File: src/rtl/logic_unit_pkg.sv
// Shared definitions for the pipelined logic unit: op codes and the per-bit gate function.
package logic_unit_pkg;

  typedef enum logic [2:0] {
    OP_AND  = 3'd0,
    OP_OR   = 3'd1,
    OP_NAND = 3'd2,
    OP_NOR  = 3'd3,
    OP_XOR  = 3'd4,
    OP_XNOR = 3'd5,
    OP_NOTA = 3'd6,
    OP_BUFA = 3'd7
  } op_e;

  localparam int OP_W = 3;

  // Evaluated per bit so the top can apply it to any operand width.
  function automatic logic lu_bit(input logic a, input logic b, input op_e op);
    logic r;
    r = 1'b0;
    case (op)
      OP_AND:  r = a & b;
      OP_OR:   r = a | b;
      OP_NAND: r = ~(a & b);
      OP_NOR:  r = ~(a | b);
      OP_XOR:  r = a ^ b;
      OP_XNOR: r = ~(a ^ b);
      OP_NOTA: r = ~a;
      OP_BUFA: r = a;
      default: r = 1'b0;
    endcase
    return r;
  endfunction

endpackage

File: src/rtl/logic_unit_stage.sv
// One valid/payload register slice; loads when the surrounding chain says it may.
module logic_unit_stage #(
  parameter int PW = 8
) (
  input  logic          clk,
  input  logic          rst,
  input  logic          load,
  input  logic          d_valid,
  input  logic [PW-1:0] d_data,
  output logic          valid,
  output logic [PW-1:0] data
);

  // Payload is cleared too so the visible result reads zero straight out of reset.
  always_ff @(posedge clk or posedge rst) begin
    if (rst) begin
      valid <= 1'b0;
      data  <= '0;
    end else if (load) begin
      valid <= d_valid;
      data  <= d_data;
    end
  end

endmodule

File: src/rtl/logic_unit_pipe.sv
// Pipelined bitwise logic unit with valid/ready flow control and a delivered-result counter.
// Optional zero/parity flags are built when LOGIC_UNIT_FLAGS_EN is defined.
module logic_unit_pipe
  import logic_unit_pkg::*;
#(
  parameter int WIDTH  = 4,
  parameter int STAGES = 2,
  parameter int CNT_W  = 16
) (
  input  logic             clk,
  input  logic             rst,
  input  logic             in_valid,
  output logic             in_ready,
  input  logic [WIDTH-1:0] in_a,
  input  logic [WIDTH-1:0] in_b,
  input  logic [2:0]       in_op,
  output logic             out_valid,
  input  logic             out_ready,
  output logic [WIDTH-1:0] out_y,
  output logic [2:0]       out_op,
`ifdef LOGIC_UNIT_FLAGS_EN
  output logic             out_zero,
  output logic             out_parity,
`endif
  output logic [CNT_W-1:0] res_count
);

`ifdef LOGIC_UNIT_FLAGS_EN
  localparam int PW = WIDTH + OP_W + 2;
`else
  localparam int PW = WIDTH + OP_W;
`endif

  logic [WIDTH-1:0] y_p0;
  logic [PW-1:0]    dat_p [STAGES+1];
  logic [STAGES:0]  vld_p;
  logic [STAGES-1:0] load;

  // Stage 0: combinational gate evaluation feeding the first register slice
  for (genvar i = 0; i < WIDTH; i++) begin : g_bit
    assign y_p0[i] = lu_bit(in_a[i], in_b[i], op_e'(in_op));
  end

  assign vld_p[0] = in_valid;
`ifdef LOGIC_UNIT_FLAGS_EN
  assign dat_p[0] = {^y_p0, ~|y_p0, in_op, y_p0};
`else
  assign dat_p[0] = {in_op, y_p0};
`endif

  // A stage may load when it is empty or when everything downstream is moving.
  always_comb begin
    logic nxt;
    load = '0;
    nxt  = out_ready;
    for (int k = STAGES - 1; k >= 0; k--) begin
      load[k] = !vld_p[k+1] || nxt;
      nxt     = load[k];
    end
  end

  assign in_ready = load[0];

  // Stages 1..STAGES: registered slices
  for (genvar k = 0; k < STAGES; k++) begin : g_stage
    logic_unit_stage #(.PW(PW)) u_stage (
      .clk     (clk),
      .rst     (rst),
      .load    (load[k]),
      .d_valid (vld_p[k]),
      .d_data  (dat_p[k]),
      .valid   (vld_p[k+1]),
      .data    (dat_p[k+1])
    );
  end

  assign out_valid  = vld_p[STAGES];
  assign out_y      = dat_p[STAGES][WIDTH-1:0];
  assign out_op     = dat_p[STAGES][WIDTH+OP_W-1:WIDTH];
`ifdef LOGIC_UNIT_FLAGS_EN
  assign out_zero   = dat_p[STAGES][WIDTH+OP_W];
  assign out_parity = dat_p[STAGES][WIDTH+OP_W+1];
`endif

  always_ff @(posedge clk or posedge rst) begin
    if (rst) begin
      res_count <= '0;
    end else if (out_valid && out_ready) begin
      res_count <= res_count + 1'b1;
    end
  end

endmodule

File: config.mk
export PLATFORM = ihp-sg13g2
export DESIGN_NAME = logic_unit_pipe
export DESIGN_NICKNAME = d
export VERILOG_FILES = /design/src/rtl/logic_unit_pkg.sv /design/src/rtl/logic_unit_stage.sv /design/src/rtl/logic_unit_pipe.sv
export SDC_FILE = /design/constraint.sdc
export NUM_CORES = 1
export LEC_CHECK = 0
export BUFFER_PORTS_ARGS = -buffer_cell sg13g2_buf_2
export CAP_MARGIN = 15
export CORE_MARGIN = 25
export CORE_UTILIZATION = 55
export CTS_CLUSTER_SIZE = 8
export DETAILED_ROUTE_END_ITERATION = 12
export PLACE_DENSITY = 0.82
export SLEW_MARGIN = 5
export SYNTH_ARGS = -nofsm -noshare
export SYNTH_HDL_FRONTEND = slang
export SYNTH_SLANG_ARGS = --single-unit
export TNS_END_PERCENT = 1
File: constraint.sdc
create_clock -name clk -period 2.55 [get_ports clk]
set_input_delay 0.255 -clock clk [delete_from_list [all_inputs] [get_ports clk]]
set_output_delay 0.255 -clock clk [all_outputs]
set_load 0.01 [all_outputs]
==> Yosys cells after proc, flatten, opt, wreduce, memory -nomap -nowiden <==
Cells that the tools add are included.
{ "classes": {"eq_ne": 7, "addsub": 1, "mux": 4, "bitwise_logic": 28, "reduce_logical": 6} }
{ "ops": {"columns": ["op", "n"], "rows": [
  ["$pmux 1 s8", 4],
  ["$add 16x1->16 const B", 1],
  ["$not 1->1", 16],
  ["$eq 3x3->1 const B", 4],
  ["$eq 3x2->1 const B", 2],
  ["$and 1x1->1", 4],
  ["$or 1x1->1", 4],
  ["$xor 1x1->1", 4],
  ["$eq 3x1->1 const B", 1],
  ["$logic_not 3->1", 1],
  ["$logic_not 1->1", 2],
  ["$logic_or 1x1->1", 2],
  ["$logic_and 1x1->1", 1]
]} }
{ "word_totals": {"inputBits": 15, "wordCells": 51, "reg_bits": 32, "out_inout_bits": 25} }

==> Logic depth before layout (Yosys ltp) <==
Gate-level depths: netlist of run 1.
{ "depth": {"ltp_word": 3, "mapped_depth": 6, "mapped_depth_nobuf": 5} }

==> Cells and area by module <==
Synthesis of run 1 repeated with hierarchy kept, for this count alone.
{ "unflattened": {"hier_cells": 166, "area_unflattened_um2": 3078.9} }
{ "modules_own_cells": {"columns": ["module", "area_each_um2", "cells_each", "n_inst"], "rows": [
  ["logic_unit_pipe", 1903.2, 130, 1],
  ["logic_unit_stage", 587.9, 18, 2]
]} }

==> Worst setup path after synthesis of run 1 <==
No wires, ideal clock.
{ "synth_path": {"path_kind": "register -> register", "from": "register g_stage[1].u_stage.valid", "to": "register res_count[10]", "arrival_time_ps": 1075, "setup_slack_ps": 1351, "period_less_slack_ps": 1199, "n_path_buf": 0, "t_required_ps": 2426, "stages_incl_launch_ff": 6, "path_cell_list": "dfrbpq_1 > and4_2 > and4_1 > nand3_1 > nor3_2 > xor2_1"} }
{ "synth_between": {"elab_chain_len": 1} }
{ "synth_rtl": {"columns": ["element", "line", "text"], "rows": [
  ["start, declared", "logic_unit_stage.sv:10", "output logic valid,"],
  ["start signal, assigned", "logic_unit_stage.sv:20", "valid <= d_valid;"],
  ["$logic_and 1x1->1", "logic_unit_pipe.sv:88", "end else if (out_valid && out_ready) begin"],
  ["end signal, assigned", "logic_unit_pipe.sv:89", "res_count <= res_count + 1'b1;"],
  ["end, declared", "logic_unit_pipe.sv:25", "output logic [CNT_W-1:0] res_count"]
]} }
No other way between the ends.
A chain may end at the register's enable or synchronous reset.

==> Final worst setup path of run 1 <==
{ "layout_path": {"from": "register g_stage[1].u_stage.valid", "to": "register res_count[12]"} }
The elaborated chain is that of the path after synthesis.

==> results of run 1 <==
layer usage:
metal   wire [um]  track usage [%]  vias up
Metal5          0                0        -
Metal4         94                0        0
Metal3       2320             7.32       21
Metal2       2780             12.9      570
Metal1          -                -      678
registers in the layout, summed over array words and instances (netlist names):
register	cells
g_stage.u_stage.data	14
g_stage.u_stage.valid	2
res_count	16
critical path, stage by stage (launching register included):
cell and delay [ps]:
dfrbpq_1 230, and4_2 230, and4_1 210, nand3_1 270, nor3_2 130, xor2_1 130
per-stage QoR:
stage / total power [mW] / util (%)
5_1_grt: 1.30 / 65.3
4_1_cts: 1.25 / 65.3
2_1_floorplan: 0.933 / -
3_3_place_gp: 1.01 / 62.8
3_5_place_dp: 1.02 / 62.8
6_report: 1.24 / 65.3
layout by cell type (no fill, tap or decap), drive strengths merged, types with 3 or more instances in the layout:
master	count
a21o	4
a21oi	10
a221oi	5
and4	3
buf	59
dfrbpq	32
inv	5
mux2	10
nand2	11
nand2b	4
nand3	9
nor2	10
nor3	7
o21ai	9
xnor2	14
xor2	6
cells by family (layout without fill, tap and decap cells):
family	after synthesis	in the layout	share of synthesized area, %
AO/OA/AOI/OAI	28	28	9.95
XOR/XNOR	20	20	9.76
buffers and inverters	21	64	4.82
flip-flops	32	32	52.7
multiplexers	10	10	6.10
AND/OR/NAND/NOR	54	54	16.7
power groups by stage:
stage	combinational [mW]	sequential [mW]	clock, mW
floorplan	0.104	0.829	0
global placement	0.184	0.828	0
detailed placement	0.189	0.831	0
CTS	0.190	0.825	0.238
global route	0.207	0.834	0.258
finish	0.186	0.824	0.233
worst max path at each step:
| stage | cells past startpoint | start | to | slack [ps] |
|---|---|---|---|---|
| after CTS | 5 | g_stage[1].u_stage.valid$_DFFE_PP0P_ | res_count[10]$_DFFE_PP0P_ | 1240 |
| after detailed placement | 6 | out_ready | res_count[12]$_DFFE_PP0P_ | 1160 |
| final | 5 | g_stage[1].u_stage.valid$_DFFE_PP0P_ | res_count[12]$_DFFE_PP0P_ | 1230 |
| after floorplan | 5 | g_stage[1].u_stage.valid$_DFFE_PP0P_ | res_count[10]$_DFFE_PP0P_ | 1350 |
| after global placement | 6 | out_ready | res_count[10]$_DFFE_PP0P_ | 1210 |
| after global routing | 5 | g_stage[1].u_stage.valid$_DFFE_PP0P_ | res_count[12]$_DFFE_PP0P_ | 1120 |
area by class of cell:
cell class	count	area [um2]
clock buffers	9	131
fillers	254	1820
inverters	5	27.2
multi-input cells	112	1260
flip-flops and latches	32	1570
repair buffers	50	434
==> impl_metrics.tcl, run 1 <==
set metrics [dict create \
    powerDensity_nw_per_um2 363 \
    clk_pin_slew_ps 40 \
    switching_share_pct 19.1 \
    reg2reg_from "g_stage[1].u_stage.valid$_DFFE_PP0P_" \
    fin_skew_ps 2.18 \
    cts_tree "done" \
    clkSinkCount 32 \
    slew_headroom_pct 88.0 \
    num_rows 19 \
    drtPass1Iterations 4 \
    cts_resized 0 \
    yosysTopAreaCell "dfrbpq_1" \
    combPwrFrac_pct 15.0 \
    p_sw_mw 0.238 \
    drt_iter0_drc 59 \
    netlist.area_leader.share_pct 52.7 \
    hp-start "in_valid" \
    drt_wl_total_um 5200 \
    cts_hold_buf 0 \
    dp_cells 199 \
    gp_congestion 0.501 \
    synth_most_common_cell "dfrbpq_1" \
    synth_nets 180 \
    io_buffers 39 \
    clk_latency_ps 210 \
    critPathLaunchType "flop" \
    synth.distinct_cells 25 \
    setup_ws_ps 1230 \
    cts_setup_buffers 0 \
    htreeDepth 3 \
    power_frac_seq_pct 66.3 \
    dp_slack_ps 1160 \
    hold_end "g_stage[0].u_stage.valid$_DFFE_PP0P_" \
    r2r_end "res_count[12]$_DFFE_PP0P_" \
    place_area_um2 3290 \
    clockBufferDepth 2 \
    critPathMaxFanout 6 \
    p_leak_nw 135 \
    core_area_um2 5240 \
    setup_viol 0 \
    syn_inst 165 \
    finalHoldViolations 0 \
    die-area_um2 15300 \
    drv_fanout 0 \
    r2r_slack_ps 1230 \
    dp.final_hpwl_um 4200 \
    end_kind "flop" \
    period_minus_slack_ps 1320 \
    ys_seq_area_share_pct 52.7 \
    drive_above_1_share_pct 24.5 \
    cp_data_arrival_time_ps 1400 \
    die_w_um 124 \
    grt_max_degree 9 \
    ir_worst_vdd_uv 1750 \
    final_cells 208 \
    cts_root_buf "buf_4" \
    reg2reg_depth 5 \
    grt-ovfl-total 0 \
    worst_pin_slew_ps 301 \
    path_class "reg2reg" \
    detail_route.wl_per_cell_um 25.0 \
    drv_slew 0 \
    vias_per_cell 6.10 \
    pin_count 40 \
    yosys-top-cells-count "dfrbpq_1, buf_1, xnor2_1, nand2_1" \
    avgSynthCellArea_um2 18.0 \
    insertedDiodeCount 0 \
    grt_use_total_pct 4.91 \
    ant_nets 0 \
    intPower_mw 1.01 \
    fin_area_um2 3420 \
    tns_ps 0 \
    outcome "completed" \
    numCtsBuffers 9 \
    synthFlopType "dfrbpq_1" \
    crit_required_ps 2640 \
    tap_cells 0 \
    die_height_um 124 \
    via_count 1269 \
    antenna_found_initial 0 \
    initial_utilization_pct 56.8 \
    ys_seq_elements 32 \
    syn_area_um2 2970 \
    hold_ws_ps 202 \
    grt_pass1_wl_um 8360 \
    rsz0062_at_grt "no" \
    synth_warnings 1 \
    syn_to_final_growth_pct 15.1 \
    period_share_pct 51.6 \
    clock.fmax_ghz 0.760 \
    hold_path.class "in2reg" \
    synth_area_leaders "dfrbpq_1, xnor2_1, mux2_1" \
    first_global_vias 1277 \
    hold_depth 2 \
    final_nets 225 \
    clock_power_share_pct 18.8 \
    route.detailed.drc 0 \
    cap_violations 0 \
]
Power figures use the tool's default switching activity.
==> run 2: changes to the inputs <==
--- a/config.mk
+++ b/config.mk
@@ -5,13 +5,14 @@
 export SDC_FILE = /design/constraint.sdc
 export NUM_CORES = 1
 export LEC_CHECK = 0
+export ABC_AREA = 1
 export BUFFER_PORTS_ARGS = -buffer_cell sg13g2_buf_2
 export CAP_MARGIN = 15
 export CORE_MARGIN = 25
-export CORE_UTILIZATION = 55
+export CORE_UTILIZATION = 49
 export CTS_CLUSTER_SIZE = 8
 export DETAILED_ROUTE_END_ITERATION = 12
-export PLACE_DENSITY = 0.82
+export PLACE_DENSITY = 0.78
 export SLEW_MARGIN = 5
 export SYNTH_ARGS = -nofsm -noshare
 export SYNTH_HDL_FRONTEND = slang
==> constraint.sdc (replaced) <==
create_clock -name clk -period 1.2 [get_ports clk]
set_input_delay 0.12 -clock clk [delete_from_list [all_inputs] [get_ports clk]]
set_output_delay 0.12 -clock clk [all_outputs]
set_load 0.01 [all_outputs]
==> impl_metrics.tcl, run 2 <==
set metrics [dict create \
    crit_family "simple AND/OR/NAND/NOR gates" \
    reg_top3 "res_count: 16 flops, g_stage.u_stage.data: 14 flops, g_stage.u_stage.valid: 2 flops" \
    via_count 1323 \
    most-common-layout-cells "buf_2, dfrbpq_1, nand2_1" \
    clock.fmax_ghz 0.946 \
    end_kind "output pin" \
    yosys-top-cells-count "dfrbpq_1, nand2_1, inv_1, a21oi_1, nor2_1" \
    core_area_um2 5810 \
    cts_root_buf "buf_4" \
    tns_ps 0 \
    drv_slew 0 \
    die_height_um 127 \
    cp_data_arrival_time_ps 940 \
    numCtsBuffers 9 \
    drive_above_1_share_pct 24.6 \
    die_w_um 127 \
    setup_viol 0 \
    rsz0062_at_grt "no" \
    gp_congestion 0.516 \
    drt_wl_total_um 5000 \
    regMostFlops "res_count" \
    htreeDepth 3 \
    yosysTopAreaCell "dfrbpq_1" \
    num_rows 20 \
    grt_pass1_wl_um 7710 \
    io_buffers 39 \
    cap_violations 0 \
    grt-ovfl-total 0 \
    crit_required_ps 1080 \
    place_area_um2 3270 \
    cts_tree "done" \
    synth_area_leaders "dfrbpq_1, nand2_1, a21oi_1" \
    worst_pin_slew_ps 285 \
    hold_ws_ps 69.6 \
    clk_latency_ps 210 \
    detail_route.wl_per_cell_um 21.9 \
    fin_area_um2 3400 \
    critPathLaunchType "flop" \
    finalHoldViolations 0 \
    utilization_pct 58.5 \
    clockBufferDepth 2 \
    clk_pin_slew_ps 40 \
    vias_per_cell 5.80 \
    die-area_um2 16200 \
    synth_warnings 1 \
    ys_seq_area_share_pct 53.6 \
    ir_worst_vdd_uv 6130 \
    outcome "completed" \
    initial_utilization_pct 50.4 \
    cts_hold_buf 0 \
    ys_seq_elements 32 \
    ant_nets 0 \
    hold_path.class "in2reg" \
    drv_fanout 0 \
    route.detailed.drc 0 \
    insertedDiodeCount 0 \
    synthFlopType "dfrbpq_1" \
    grt_max_degree 9 \
    netlist.area_leader.share_pct 53.6 \
    fin_skew_ps 4.62 \
    p_total_mw 2.67 \
    final_common_cell "buf_2" \
    synth_nets 196 \
    largest_reg_flops 16 \
    critPathSlowestCell "nor2_1" \
    drt_iter0_drc 72 \
    first_global_vias 1299 \
    syn_to_final_growth_pct 16.2 \
    crit_path_cell_trace "nand2b_1 > nor2_1 > inv_2 > buf_2" \
    period_minus_slack_ps 1060 \
    clkSinkCount 32 \
    antenna_found_initial 0 \
    period_share_pct 88.1 \
    cts_resized 0 \
    max_stage_delay_ps 230 \
    cp_num_buf_inv 2 \
    dp.final_hpwl_um 4090 \
    avgSynthCellArea_um2 16.2 \
    tap_cells 0 \
    critPathMaxFanout 6 \
    synth_most_common_cell "dfrbpq_1" \
    final_nets 245 \
    drtPass1Iterations 4 \
    powerDensity_nw_per_um2 785 \
    synth.distinct_cells 26 \
    syn_inst 181 \
    pin_count 40 \
    path_class "reg2out" \
    syn_area_um2 2920 \
    grt_use_total_pct 4.42 \
    cts_setup_buffers 0 \
    p_leak_nw 168 \
    slew_headroom_pct 88.6 \
]
==> run 2: final timing paths <==
path,end,cells past startpoint,from,slack (ps)
max,in_ready,4,g_stage[1].u_stage.valid$_DFFE_PP0P_,140
min,g_stage[0].u_stage.valid$_DFFE_PP0P_,2,in_valid,70
max reg2reg,res_count[15]$_DFFE_PP0P_,5,res_count[2]$_DFFE_PP0P_,150
min reg2reg,res_count[15]$_DFFE_PP0P_,1,res_count[15]$_DFFE_PP0P_,280
max in group asynchronous,g_stage[0].u_stage.data[0]$_DFFE_PP0P_,3,rst,650
min in group asynchronous,res_count[3]$_DFFE_PP0P_,2,rst,270
==> run 2: layer usage <==
metal   routed length, um  vias to the layer above  GRT usage [%]  part of all wire, %
Metal3               2480                       25           7.68                   50
Metal4                 74                        0              0                  1.5
Metal5                  0                        -              0                    0
Metal1                  -                      703              -                    -
Metal2               2450                      595           10.3                   49
==> run 2: per-stage QoR <==
step                      worst slack (ps)  cells
after floorplan                        184    181
after global placement                 183    219
after detailed placement               164    219
after CTS                              135    228
after global routing                  16.7    228
final                                  143    228
==> run 2: power breakdown <==
part | total, mW | internal, mW | switching (mW)
Combinational | 0.412 | 0.217 | 0.195
Sequential | 1.76 | 1.67 | 0.0951
Clock | 0.495 | 0.273 | 0.222
Total | 2.67 | 2.16 | 0.511
==> run 2: worst register-to-register path: stages, from the launching register on <==
cell and delay, ps:
dfrbpq_1 220, nor2b_2 130, nand3_1 130, nor3_2 150, nand4_1 170, xnor2_1 130
==> run 2: cells by family (layout without fill, tap and decap cells) <==
logic type             count (synthesis)  in the layout  share of synthesized area [%]
AND/OR/NAND/NOR                       80             80                           23.1
flip-flops                            32             32                           53.6
buffers and inverters                 27             74                           5.83
multiplexers                           6              6                           3.72
AO/OA/AOI/OAI                         24             24                           7.75
XOR/XNOR                              12             12                           5.96
==> run 2: cell type report <==
type,count,area [um2]
flip-flops and latches,32,1570
fillers,320,2410
inverters,18,102
repair buffers,47,412
clock buffers,9,131
multi-input cells,122,1190
==> run 3: changes to the inputs <==
--- a/config.mk
+++ b/config.mk
@@ -8,10 +8,11 @@
 export ABC_AREA = 1
 export BUFFER_PORTS_ARGS = -buffer_cell sg13g2_buf_2
 export CAP_MARGIN = 15
-export CORE_MARGIN = 25
+export CORE_MARGIN = 18
 export CORE_UTILIZATION = 49
 export CTS_CLUSTER_SIZE = 8
 export DETAILED_ROUTE_END_ITERATION = 12
+export GPL_TIMING_DRIVEN = 0
 export PLACE_DENSITY = 0.78
 export SLEW_MARGIN = 5
 export SYNTH_ARGS = -nofsm -noshare
==> impl_metrics.tcl, run 3 (same netlist as run 2, synthesis figures left out) <==
set metrics [dict create \
    max_stage_delay_ps 220 \
    drive_above_1_share_pct 25.3 \
    routed-wl-metal4_um 60 \
    clock.fmax_ghz 0.884 \
    initial_utilization_pct 50.4 \
    htreeDepth 3 \
    syn_to_final_growth_pct 21.4 \
    critPathMaxFanout 4 \
    clk_pin_slew_ps 40 \
    final_common_cell "buf_2" \
    crit_path_cell_trace "nand2_2 > nor2b_2 > nand3_1 > nor3_2 > buf_1 > and2_1 > a21oi_1 > nor2b_1" \
    reg_top3 "res_count: 16 flops, g_stage.u_stage.data: 14 flops, g_stage.u_stage.valid: 2 flops" \
    critPathLaunchType "flop" \
    first_global_vias 1341 \
    insertedDiodeCount 0 \
    drtPass1Iterations 4 \
    setup_ws_ps 68.4 \
    most-common-layout-cells "buf_2, dfrbpq_1, nand2_1" \
    die_w_um 113 \
    ant_nets 0 \
    wirelength_metal2_um 2540 \
    pin_count 40 \
    antenna_found_initial 0 \
    drt_wl_total_um 4850 \
    top_layer_used "Metal4" \
    clkSinkCount 32 \
    p_total_mw 2.70 \
    setup_viol 0 \
    drv_slew 0 \
    end_kind "flop" \
    fin_skew_ps 3.26 \
    powerDensity_nw_per_um2 762 \
    cp_data_arrival_time_ps 1220 \
    period_minus_slack_ps 1130 \
    gp_congestion 0.502 \
    cts_tree "done" \
    regMostFlops "res_count" \
    grt-ovfl-total 0 \
    ir_worst_vdd_uv 3180 \
    vias_per_cell 5.45 \
    die_height_um 113 \
    outcome "completed" \
    cap_violations 0 \
    io_buffers 39 \
    cts_hold_buf 0 \
    drv_fanout 0 \
    critPathSlowestCell "dfrbpq_1" \
    die-area_um2 12800 \
    grt_max_degree 9 \
    num_rows 20 \
    final_nets 258 \
    path_class "reg2reg" \
    largest_reg_flops 16 \
    worst_pin_slew_ps 268 \
    route.detailed.drc 0 \
    dp.final_hpwl_um 3850 \
    clk_latency_ps 210 \
    grt_use_total_pct 5.51 \
    numCtsBuffers 9 \
    route.metal3.wl_um 2250 \
    utilization_pct 61.2 \
    cts_root_buf "buf_4" \
    period_share_pct 94.3 \
    dp_slack_ps -48.4 \
    grt_pass1_wl_um 7680 \
    slew_headroom_pct 89.3 \
    hold_path.class "in2reg" \
    finalHoldViolations 0 \
    via_count 1314 \
    p_leak_nw 161 \
    tap_cells 0 \
    detail_route.wl_per_cell_um 20.1 \
    drt_iter0_drc 63 \
    crit_required_ps 1290 \
    core_area_um2 5810 \
    n_fill_cell 305 \
    clockBufferDepth 2 \
]
run 3: changes by cell type in the layout (fill, tap and decap cells not counted), sizes merged:
cell	before	now
buf	56	69
run 3: cell type report:
cell class,count,area [um2],share of cell area [%]
Buffer,8,59.9,1.69
Clock buffer,9,131,3.68
Inverter,18,105,2.96
Multi-Input combinational cell,122,1190,33.5
Sequential cell,32,1570,44.2
Timing Repair Buffer,52,495,13.9
run 3: stage by stage:
| step | cells | cell area, um2 | hold slack, ps | TNS (ps) |
|---|---|---|---|---|
| 3_5_place_dp | 227 | 3330 | 281 | -180 |
| 3_3_place_gp | 220 | 3280 | 274 | 0 |
| 6_report | 241 | 3550 | 69.4 | 0 |
| 5_1_grt | 241 | 3550 | 62.5 | -85.8 |
| 4_1_cts | 238 | 3500 | 62.3 | 0 |
| 2_1_floorplan | 181 | 2920 | 217 | 0 |
run 3: critical path, delay by kind of cell (launching register included):
kind	cells	cell delay, ps
flops	1	220
buf+inv	1	110
simple gates	6	620
compound gates	1	70
run 3: path summary, 6_finish.rpt:
kind	startpoint	end	slack (ps)	depth (start not counted)
max in group asynchronous	rst	g_stage[0].u_stage.data[0]$_DFFE_PP0P_	440	5
setup reg to reg	res_count[0]$_DFFE_PP0P_	res_count[14]$_DFFE_PP0P_	70	8
setup / recovery	res_count[0]$_DFFE_PP0P_	res_count[14]$_DFFE_PP0P_	70	8
hold / removal	in_valid	g_stage[0].u_stage.valid$_DFFE_PP0P_	70	2
min in group asynchronous	rst	res_count[5]$_DFFE_PP0P_	230	3
hold reg to reg	res_count[15]$_DFFE_PP0P_	res_count[15]$_DFFE_PP0P_	290	1
run 3: routing by layer:
metal	vias up	GRT usage (%)
Metal5	-	0
Metal2	562	14.0
Metal4	0	0
Metal3	22	8.66
Metal1	730	-
run 3: what timing repair did:
item | 4_1_cts | 5_1_grt
setup endpoints to repair | 8 | 3
endpoints found under the hold margin | 0 | 0
setup buffers | 2 | 4
resized for setup | 7 | 3
pin swaps | 1 | 4
run 3: report_power, final:
| group | switching (mW) | internal [mW] |
|---|---|---|
| clock | 0.224 | 0.273 |
| sequential | 0.0948 | 1.67 |
| combinational | 0.200 | 0.244 |
| total | 0.519 | 2.19 |
